### src/rtl/eth_avalon_rx_packer.sv
// Receive byte-to-word packer: packs MAC bytes little-endian into 36-bit FIFO
// words and appends one status word per frame; FIFO-full truncates the frame.
module eth_avalon_rx_packer #(
  parameter int MIN_LEN = 64,
  parameter int MAX_LEN = 1518,
  parameter int LEN_W   = 16
) (
  input  logic        clk,
  input  logic        reset,
  input  logic        rx_valid_i,
  input  logic [7:0]  rx_data_i,
  input  logic        rx_sop_i,
  input  logic        rx_eop_i,
  input  logic        rx_err_i,
  input  logic        fifo_wrfull_i,
  output logic [35:0] fifo_data_o,
  output logic        fifo_wrreq_o,
  output logic [15:0] drop_count_o,
  output logic        busy_o
);

  typedef enum logic [1:0] {IDLE, PACK, DROP, STAT} state_t;

  state_t             state_q, state_d;
  logic [1:0]         lane_q, lane_d;
  logic [31:0]        word_q, word_d;
  logic [LEN_W-1:0]   len_q, len_d;
  logic               err_q, err_d;
  logic               ovr_q, ovr_d;
  logic               lost_q, lost_d;
  logic               pend_q, pend_d;
  logic               done_q, done_d;
  logic [35:0]        data_q, data_d;
  logic [15:0]        drop_q, drop_d;

  logic [31:0]        assembled_s;
  logic [LEN_W-1:0]   len_inc_s;
  logic               wfail_s;

  function automatic logic [35:0] stat_word(input logic [LEN_W-1:0] len,
                                            input logic err, input logic ovr);
    logic too_long;
    logic runt;
    too_long = (len > LEN_W'(MAX_LEN));
    runt     = (len < LEN_W'(MIN_LEN));
    return {2'b11, 2'b00, 16'(len), 12'h000, too_long, ovr, err, runt};
  endfunction

  // Next-state logic for packing, frame bookkeeping and status sequencing
  always_comb begin
    state_d = state_q;
    lane_d  = lane_q;
    word_d  = word_q;
    len_d   = len_q;
    err_d   = err_q;
    ovr_d   = ovr_q;
    lost_d  = lost_q;
    pend_d  = 1'b0;
    done_d  = done_q;
    data_d  = data_q;
    drop_d  = drop_q;

    assembled_s = word_q | (32'(rx_data_i) << {lane_q, 3'b000});
    len_inc_s   = (&len_q) ? len_q : len_q + LEN_W'(1);
    // A pending word that meets a full FIFO in its write cycle is lost for good
    wfail_s     = pend_q & fifo_wrfull_i;
    if (wfail_s) begin
      ovr_d = 1'b1;
    end else begin
      ovr_d = ovr_q;
    end

    case (state_q)
      IDLE: begin
        if (rx_valid_i && rx_sop_i) begin
          len_d  = LEN_W'(1);
          err_d  = rx_err_i;
          ovr_d  = 1'b0;
          done_d = 1'b0;
          lost_d = 1'b0;
          if (rx_eop_i) begin
            data_d  = {1'b0, 1'b1, 2'b00, 24'h000000, rx_data_i};
            pend_d  = 1'b1;
            word_d  = 32'h0;
            lane_d  = 2'd0;
            state_d = STAT;
          end else begin
            word_d  = 32'(rx_data_i);
            lane_d  = 2'd1;
            state_d = PACK;
          end
        end else begin
          state_d = IDLE;
        end
      end
      PACK: begin
        if (rx_valid_i && rx_sop_i) begin
          err_d   = 1'b1;
          drop_d  = drop_q + 16'd1;
          lost_d  = ~rx_eop_i;
          word_d  = 32'h0;
          lane_d  = 2'd0;
          state_d = STAT;
          if (lane_q != 2'd0) begin
            data_d = {1'b0, 1'b1, lane_q - 2'd1, word_q};
            pend_d = 1'b1;
          end else begin
            pend_d = 1'b0;
          end
        end else if (rx_valid_i) begin
          len_d = len_inc_s;
          err_d = err_q | rx_err_i;
          if (wfail_s) begin
            word_d  = 32'h0;
            lane_d  = 2'd0;
            state_d = rx_eop_i ? STAT : DROP;
          end else if (rx_eop_i || lane_q == 2'd3) begin
            data_d  = {1'b0, rx_eop_i, lane_q, assembled_s};
            pend_d  = 1'b1;
            word_d  = 32'h0;
            lane_d  = 2'd0;
            state_d = rx_eop_i ? STAT : PACK;
          end else begin
            word_d = assembled_s;
            lane_d = lane_q + 2'd1;
          end
        end else if (wfail_s) begin
          word_d  = 32'h0;
          lane_d  = 2'd0;
          state_d = DROP;
        end else begin
          state_d = PACK;
        end
      end
      DROP: begin
        if (rx_valid_i && rx_sop_i) begin
          err_d   = 1'b1;
          drop_d  = drop_q + 16'd1;
          lost_d  = ~rx_eop_i;
          state_d = STAT;
        end else if (rx_valid_i) begin
          len_d   = len_inc_s;
          err_d   = err_q | rx_err_i;
          state_d = rx_eop_i ? STAT : DROP;
        end else begin
          state_d = DROP;
        end
      end
      STAT: begin
        if (rx_valid_i && rx_sop_i) begin
          drop_d = drop_q + 16'd1;
          lost_d = ~rx_eop_i;
        end else if (rx_valid_i && rx_eop_i) begin
          lost_d = 1'b0;
        end else begin
          lost_d = lost_q;
        end
        if (!pend_q && !done_q && !fifo_wrfull_i) begin
          done_d = 1'b1;
        end else begin
          done_d = done_q;
        end
        if (done_d && !lost_d) begin
          state_d = IDLE;
        end else begin
          state_d = STAT;
        end
      end
      default: begin
        state_d = IDLE;
      end
    endcase

    // Status word is staged one cycle ahead so it can go out right after the last data write
    if (state_d == STAT && !pend_d && !done_d) begin
      data_d = stat_word(len_d, err_d, ovr_d);
    end else begin
      data_d = data_d;
    end
  end

  // State and datapath registers
  always_ff @(posedge clk) begin
    if (reset) begin
      state_q <= IDLE;
      lane_q  <= 2'd0;
      word_q  <= 32'h0;
      len_q   <= '0;
      err_q   <= 1'b0;
      ovr_q   <= 1'b0;
      lost_q  <= 1'b0;
      pend_q  <= 1'b0;
      done_q  <= 1'b0;
      data_q  <= 36'h0;
      drop_q  <= 16'h0;
    end else begin
      state_q <= state_d;
      lane_q  <= lane_d;
      word_q  <= word_d;
      len_q   <= len_d;
      err_q   <= err_d;
      ovr_q   <= ovr_d;
      lost_q  <= lost_d;
      pend_q  <= pend_d;
      done_q  <= done_d;
      data_q  <= data_d;
      drop_q  <= drop_d;
    end
  end

  assign fifo_wrreq_o = ~reset & ~fifo_wrfull_i & (pend_q | (state_q == STAT && !done_q));
  assign fifo_data_o  = data_q;
  assign drop_count_o = drop_q;
  assign busy_o       = (state_q != IDLE);

endmodule

### config.mk
export PLATFORM = ihp-sg13g2
export DESIGN_NAME = eth_avalon_rx_packer
export DESIGN_NICKNAME = d
export VERILOG_FILES = /design/src/rtl/eth_avalon_rx_packer.sv
export SDC_FILE = /design/constraint.sdc
export NUM_CORES = 1
export LEC_CHECK = 0
export BUFFER_PORTS_ARGS = -buffer_cell sg13g2_buf_2
export CAP_MARGIN = 20
export CORE_ASPECT_RATIO = 0.75
export CORE_MARGIN = 25
export CORE_UTILIZATION = 30
export DETAILED_ROUTE_END_ITERATION = 16
export HOLD_SLACK_MARGIN = 0.1
export MAX_ROUTING_LAYER = Metal4
export PLACE_DENSITY_LB_ADDON = 0.1
export SYNTH_ARGS = -nofsm -noshare
export SYNTH_HDL_FRONTEND = slang
export SYNTH_SLANG_ARGS = --single-unit
### constraint.sdc
create_clock -name clk -period 4.9 [get_ports clk]
set_clock_uncertainty 0.2 [all_clocks]
set_input_delay 0.49 -clock clk [delete_from_list [all_inputs] [get_ports clk]]
set_output_delay 0.49 -clock clk [all_outputs]
set_load 0.05 [all_outputs]
Word-level counts from Yosys, hierarchy flattened
Index checks and enable logic that the tools add are counted.

Flip-flop bits (word level): 109. Input bits: 15. Output and inout bits: 54.

$add $sub $neg: 4. Order comparisons: 2. Equality and inequality tests: 19. Shifts and indexed selects: 1. Multiplexer cells: 67. Bitwise gates (word level): 9. Reductions and logical operators: 29.

Operators with widths (number): 36-bit two-way mux (8); 32-bit two-way mux (6); 36-bit one-hot mux with 2 select lines (1); 16-bit two-way mux (4); 32-bit one-hot mux with 2 select lines (1); 16-bit by 1-bit adder with 16-bit output, second input constant (2); 32-bit bitwise OR (1); 16-bit one-hot mux with 2 select lines (1); 8-bit by 5-bit left shift with 32-bit output (1); 2-bit two-way mux (14); 1-bit two-way mux (25); 4-bit != test, second input constant (5); 3-bit != test, second input constant (6); 16-bit by 11-bit greater-than comparator with 1-bit output, second input constant (1); 16-bit by 7-bit less-than comparator with 1-bit output, second input constant (1); 16-bit AND reduction (1); 7-bit AND reduction (2); 2-bit equality test, second input constant (4); 1-bit logical AND (8); 8-bit two-way mux (1); 2-bit one-hot mux with 4 select lines (1); 1-bit logical NOT (6); 1-bit one-hot mux with 2 select lines (3); 2-bit nonzero test (3); other kinds (17) (25).

Logic depth before layout (Yosys ltp)
Gate-level depths: netlist (run 1).

Depth after elaboration: 13. Depth in mapped cells: 14.

Least setup slack after synthesis (run 1)
Ideal clock, no wire load.

Kind: input -> register. Start point: input port rx_valid_i. End point: register drop_q[15], in the netlist drop_count_o[15]. Data arrival time: 1.816 ns. Required time: 4.578 ns. Setup slack: 2.762 ns. Stages on the path: 12. Path through: buf_8 > buf_8 > and2_1 > buf_2 > nand4_1 > nor2_2 > and4_1 > and4_1 > buf_2 > nand4_1 > xor2_1 > nor2_1.

Cells in the longest elaborated chain, start to end: 2.

Ends and longest elaborated chain: from (decl) (line 10) `input logic rx_valid_i,`; 1-bit logical AND (line 97, 136, 150); 2-bit AND reduction (no line); to (signal assigned) (line 207) `drop_q <= drop_d;`; to (decl) (line 34) `logic [15:0] drop_q, drop_d;`.

Every way passes these cells. A chain may end at the register's enable or synchronous reset.

Worst setup path after layout (run 1)
Start point: input port rx_valid_i. End point: register data_q[20], in the netlist fifo_data_o[20].

Cells in the longest elaborated chain, start to end: 13.

Ends and longest elaborated chain: 1-bit logical AND (line 153) `end else if (rx_valid_i && rx_eop_i) begin`; 1-bit two-way mux (line 153); 1-bit two-way mux (line 150) `if (rx_valid_i && rx_sop_i) begin`; 1-bit two-way mux (line 73) `case (state_q)`; 1-bit logical NOT (line 163) `if (done_d && !lost_d) begin`; 1-bit logical AND (line 163); 2-bit two-way mux (line 163); 2-bit one-hot mux with 4 select lines (line 73); 2-bit equality test (line 175) `if (state_d == STAT && !pend_d && !done_d) begin`; 1-bit logical AND (2 in a row) (line 175); 4-bit != test (no line), or another cell as far along; 7-bit AND reduction (no line); to (signal assigned) (line 206) `data_q <= data_d;`; to (decl) (line 33) `logic [35:0] data_q, data_d;`.

Several ways; a longest one is shown, not always the timed one. The select of a mux whose other input is x is not followed.

==> metrics.md, run 1 <==
| Metric | Value |
|---|---|
| Avg Cell Area, Syn | `15.8 um^2` |
| # Taps | `0` |
| H-tree levels | `4` |
| Max-capacitance violation count | `0` |
| Setup violations, final | `0` |
| DIE WIDTH | `272 um` |
| Crit Path Class | `input pin to flip-flop` |
| Remaining Overflow, GRT | `0` |
| Synth top area share | `0.483` |
| CP endpoint kind | `flip-flop` |
| PD cells | `172 nW/um^2` |
| Simple-gate portion of the synthesized area | `0.242` |
| Vias post-DR | `5,294` |
| TritonCTS buffer count | `17` |
| Total global-route track usage | `0.0846` |
| TritonCTS Sinks | `109` |
| First-pass GRT wire length | `41.3 mm` |
| Ys flop type | `dfrbpq_1` |
| Crit path arrival time | `2.66 ns` |
| Worst hold path type | `flip-flop to flip-flop` |
| Via density per instance | `5.83` |
| Leading area contributor after synthesis | `dfrbpq_1` |
| Fraction of layout instances using a drive strength above 1 | `0.117` |
| NumNets Final | `922` |
| Initial core utilization | `0.308` |
| Worst skew pair latency | `0.30 ns` |
| Max-fanout violation count | `1` |
| Yosys reg bits | `109` |
| Area after DPL | `12,100 um^2` |
| Syn-to-layout area delta | `20.0%` |
| ANT nets after route | `0` |
| Die ar. | `58,800 um^2` |
| Largest cells by area after synthesis | `dfrbpq_1 (48%), nor2_1 (7.7%), a21oi_1 (6.5%)` |
| Mapped Cells | `702` |
| Die height | `216 um` |
| Initial antenna violation count | `0` |
| Crit path launch type | `input pin` |
| Crit-path cells | `buf_2 > nand2_1 > buf_1 > nor2_1 > nand2_1 > nand2b_1 > or4_1 > buf_1 > buf_1 > buf_1 > mux2_1 > nor2_1 > nor3_1` |
| DRT Wirelength | `26.7 mm` |
| Critical path required time | `4.88 ns` |
| Worst VDD drop | `3120 uV` |
| Main combinational cell family by area after synthesis | `simple AND/OR/NAND/NOR gates` |
| Pleak | `1470 nW` |
| DR WL/cell | `29.5 um` |
| # diodes | `0` |
| Longest Clk Path Bufs | `2` |
| TNS Setup | `0 ns` |
| Final hold violations | `0` |
| Io pins | `69` |
| Number of global-route vias before repair | `5,814` |
| XOR/XNOR Fraction of Synth Area | `0.0249` |
| Drc violations | `0` |
| Relative slew slack | `0.771` |
| Worst path max stage delay | `0.26 ns` |
| Ys Warns | `1` |
| Compound-gate portion of the synthesized area | `0.154` |
| DR iter-0 viols | `279` |
| Worst path most repeated cell | `buf_1` |
| Status | `finished, violations left` |
| Final instance area | `13,300 um^2` |
| CTS root buf | `buf_8` |
| Placer Congestion | `0.606` |
| Placeable Area | `36,000 um^2` |
| Final slew viol count | `0` |
| Violated checks | `fanout limit` |
| # Post-CTS Setup Buffers | `0` |
| Worst slew pin tran | `0.574 ns` |
| Tmin final | `2.68 ns` |
| First-pass detailed-route iteration total | `4` |
| Maximum clock frequency | `0.373 GHz` |
| Seq/Total Area, Yosys | `0.483` |
| Largest net degree at the start of global routing | `17` |
| Worst path slowest cell | `or4_1` |
| Final period util | `0.547` |
| TritonCTS clock tree | `done` |
| Final HPWL DP | `21.0 mm` |
| Yosys cell types | `39` |
| Mux contribution to synthesized area | `0.0220` |
| Num rows | `43` |
| Cell area after synthesis | `11,100 um^2` |
| Clock transition at path regs | `0.03 ns` |
| PortBufs | `68` |
| RSZ-0062 raised after global routing | `false` |
| CP max FO | `8` |
[synth_stat cells, drive strengths merged, types with 14 or more instances]
cell type,number
o21ai,37
a22oi,14
buf,61
and2,19
inv,20
nand2,48
nor3,51
nand3,16
a21o,18
a221oi,16
nor2,120
dfrbpq,109
a21oi,82
[per-stage QoR]
step | instances | utilization | worst slack [ns] | power (mW) | hold WS, ns
after floorplan | 810 | - | 2.76 | 1.46 | 0.0535
after global placement | 863 | 0.336 | 2.05 | 1.52 | 0.0641
final | 908 | 0.369 | 2.22 | 2.28 | 0.0975
after detailed placement | 863 | 0.336 | 1.93 | 1.53 | 0.0662
after CTS | 908 | 0.369 | 2.24 | 2.30 | 0.101
after global routing | 908 | 0.369 | 2.00 | 2.36 | 0.115
[cell type report]
cell class,count,area [um^2]
Clock buffer,17,749
Clock inverter,3,16.3
Fill cell,2363,22700
Inverter,20,111
Multi-Input combinational cell,511,4910
Sequential cell,109,5340
Tie cell,109,791
Timing Repair Buffer,139,1360
[cell usage in the layout (no fill, tap or decap), drive strengths merged]
master         n
a221oi        16
buf          131
nor4           9
tiehi        109
nor2         120
mux2          13
nor3          51
or4            1
inv           23
nand4         13
nand2b        13
and4           7
nand3         16
and3           3
a22oi         14
nand2         48
dfrbpq       109
xnor2         11
dlygate4sd3   25
nor2b         10
xor2           8
o21ai         37
a21oi         82
and2          19
a21o          18
or2            2
[critical path, delay by kind of cell]
kind | cells | cell delay, ns
simple gates | 7 | 1.09
buf+inv | 5 | 0.90
mux | 1 | 0.19
[cell families after synthesis]
logic type / after synthesis
simple gates: 312
compound gates: 167
flops: 109
buf+inv: 81
xor+xnor: 19
mux: 13
other cells: 1
[power by group]
group | total [mW] | switching [mW] | internal (mW)
Clock | 0.762 | 0.270 | 0.491
Sequential | 1.27 | 0.0160 | 1.25
Combinational | 0.247 | 0.177 | 0.0703
[state kept, by name, indices dropped and copies added (netlist names)]
signal and count:
done_q 1, drop_count_o 16, err_q 1, fifo_data_o 36, lane_q 2, len_q 16, lost_q 1, ovr_q 1
pend_q 1, state_q 2, word_q 32
[worst paths after layout]
path	cells past startpoint	from	end	slack [ns]
setup reg to reg	11	state_q[0]$_SDFF_PP0_	fifo_data_o[20]$_SDFFE_PP0P_	2.25
hold / removal	2	fifo_data_o[15]$_SDFFE_PP0P_	fifo_data_o[15]$_SDFFE_PP0P_	0.1
hold reg to reg	2	fifo_data_o[15]$_SDFFE_PP0P_	fifo_data_o[15]$_SDFFE_PP0P_	0.1
setup / recovery	13	rx_valid_i	fifo_data_o[20]$_SDFFE_PP0P_	2.22
[metal layers]
metal | part of all wire | track usage | routed length [um]
Metal2 | 0.48 | 0.133 | 12900
Metal3 | 0.51 | 0.114 | 13600
Metal4 | 0.0090 | 0 | 242
Metal5 | 0 | - | 0
[repair_timing]
| item | 4_1_cts | 5_1_grt |
|---|---|---|
| hold endpoints to repair | 25 | 0 |
| resized for setup | 0 | 0 |
| hold buffers | 25 | 0 |
No activity file was read; power rests on OpenSTA's default activity.
==> inputs of run 2 (changes only) <==
==> constraint.sdc (replaced) <==
create_clock -name clk -period 2.21 [get_ports clk]
set_clock_uncertainty 0.2 [all_clocks]
set_input_delay 0.221 -clock clk [delete_from_list [all_inputs] [get_ports clk]]
set_output_delay 0.221 -clock clk [all_outputs]
set_load 0.05 [all_outputs]
==> metrics.md, run 2 (synthesis results as in run 1) <==
| Metric | Value |
|---|---|
| Max-capacitance violation count | `0` |
| Setup violations, final | `0` |
| Critical path required time | `2.16 ns` |
| # diodes | `0` |
| Crit path launch type | `flip-flop` |
| Clock transition at path regs | `0.03 ns` |
| TritonCTS buffer count | `17` |
| DR WL/cell | `28.3 um` |
| Commonest non-fill, non-tap cells in the layout | `nor2_1 (116), dfrbpq_1 (109), tiehi (109)` |
| Tmin final | `2.07 ns` |
| Worst hold path type | `flip-flop to flip-flop` |
| Commonest non-fill, non-tap cell in the layout | `nor2_1` |
| Maximum clock frequency | `0.484 GHz` |
| Status | `finished, violations left` |
| Worst VDD drop | `9010 uV` |
| CP max FO | `6` |
| Remaining Overflow, GRT | `0` |
| Metal4 routed WL | `419 um` |
| Reg2reg path depth | `8` |
| Origin of the critical flop-to-flop path | `len_q[3]$_SDFF_PP0_` |
| WL Metal3 | `13.9 mm` |
| Relative slew slack | `0.876` |
| Vias post-DR | `5,538` |
| Worst path most repeated cell | `nand4_1` |
| PD cells | `369 nW/um^2` |
| Area after DPL | `12,400 um^2` |
| Max-fanout violation count | `1` |
| Drc violations | `0` |
| DRT Wirelength | `27.1 mm` |
| Final slew viol count | `0` |
| ANT nets after route | `0` |
| Critical Path Source | `len_q[3]$_SDFF_PP0_` |
| Crit-path cells | `nand4_1 > nor4_2 > nand4_1 > nand3_1 > nand2_1 > a21oi_1 > nand4_1 > o21ai_1` |
| Reg2reg setup slack | `0.14 ns` |
| Total global-route track usage | `0.0851` |
| Syn-to-layout area delta | `24.7%` |
| Final instance area | `13,800 um^2` |
| Placeable Area | `36,000 um^2` |
| TritonCTS Sinks | `109` |
| Initial antenna violation count | `0` |
| Reg-to-reg endpoint | `fifo_data_o[0]$_SDFFE_PP0P_` |
| Worst path max stage delay | `0.29 ns` |
| TritonCTS clock tree | `done` |
| Crit path arrival time | `2.02 ns` |
| Number of global-route vias before repair | `6,091` |
| Final HPWL DP | `21.5 mm` |
| DIE WIDTH | `272 um` |
| CTS root buf | `buf_8` |
| PortBufs | `68` |
| Final period util | `0.935` |
| RSZ-0062 raised after global routing | `false` |
| Largest net degree at the start of global routing | `17` |
| Worst path slowest cell | `nor4_2` |
| Die ar. | `58,800 um^2` |
| Pleak | `1440 nW` |
| NumNets Final | `971` |
| First-pass detailed-route iteration total | `4` |
| Number of flip-flops in the largest register | `36` |
| Sum of buffers and inverters on the critical path | `0` |
| Fraction of layout instances using a drive strength above 1 | `0.122` |
| Longest Clk Path Bufs | `2` |
| Final hold slack | `0.0901 ns` |
| Die height | `216 um` |
| Placer Congestion | `0.608` |
| First-pass GRT wire length | `41.9 mm` |
| CP endpoint kind | `flip-flop` |
| TNS Setup | `0 ns` |
| Num rows | `43` |
| Crit Path Class | `flip-flop to flip-flop` |
| Post-Route Utilization | `0.384` |
| Final hold violations | `0` |
| DR iter-0 viols | `301` |
| H-tree levels | `4` |
| # Taps | `0` |
| Worst path top cell family by delay | `simple AND/OR/NAND/NOR gates` |
| Power Total | `5.09 mW` |
| Worst skew pair latency | `0.30 ns` |
| Wl on Metal2 | `12.7 mm` |
| Violated checks | `fanout limit` |
| Crit path capture | `fifo_data_o[0]$_SDFFE_PP0P_` |
| Worst slew pin tran | `0.310 ns` |
| Initial core utilization | `0.308` |
| Levels on crit path | `8` |
| Via density per instance | `5.79` |
| Io pins | `69` |
run 2: final cells by class:
| class | instances | area, um^2 |
|---|---|---|
| clock inverters | 3 | 16.3 |
| inverters | 20 | 111 |
| fillers | 2333 | 22200 |
| flip-flops and latches | 109 | 5340 |
| tie cells | 109 | 791 |
| repair buffers | 188 | 1880 |
| clock buffers | 17 | 749 |
| multi-input cells | 511 | 4920 |
run 2: how the worst min path moves through the flow:
stage	slack (ns)	endpoint	start	depth (start not counted)
2_1_floorplan	0.05	word_q[26]$_SDFFE_PP0P_	word_q[26]$_SDFFE_PP0P_	1
3_3_place_gp	0.06	word_q[29]$_SDFFE_PP0P_	word_q[29]$_SDFFE_PP0P_	1
3_5_place_dp	0.07	word_q[31]$_SDFFE_PP0P_	word_q[31]$_SDFFE_PP0P_	1
4_1_cts	0.10	word_q[30]$_SDFFE_PP0P_	word_q[30]$_SDFFE_PP0P_	1
5_1_grt	0.11	word_q[30]$_SDFFE_PP0P_	word_q[30]$_SDFFE_PP0P_	1
6_report	0.09	word_q[30]$_SDFFE_PP0P_	word_q[30]$_SDFFE_PP0P_	1
run 2: report_power, final:
part,switching (mW),internal [mW]
Combinational,0.399,0.190
Sequential,0.0347,2.78
Clock,0.596,1.09
Total,1.03,4.06
run 2: through the flow:
step                      worst slack, ns  instances
after global placement              0.155        898
after global routing               0.0164        957
after CTS                           0.155        955
final                               0.143        957
after floorplan                     0.341        810
after detailed placement            0.156        898
run 2: metal layers:
layer	part of all wire	track usage	vias to the layer above
Metal5	0	-	-
Metal4	0.015	0.000289	0
Metal3	0.51	0.118	84
Metal2	0.47	0.129	2546
Metal1	-	-	2908
run 2: timing repair:
action                     CTS  global route
setup buffers                0             2
hold buffers                37             0
setup endpoints to repair    0             7
gates resized for setup      0             2
hold endpoints to repair    48             0
run 2: worst register-to-register path, stage by stage, from the launching register on:
cell	delay [ns]
dfrbpq_1	0.24
nand4_1	0.20
nor4_2	0.29
nand4_1	0.17
nand3_1	0.08
nand2_1	0.21
a21oi_1	0.13
nand4_1	0.24
o21ai_1	0.17
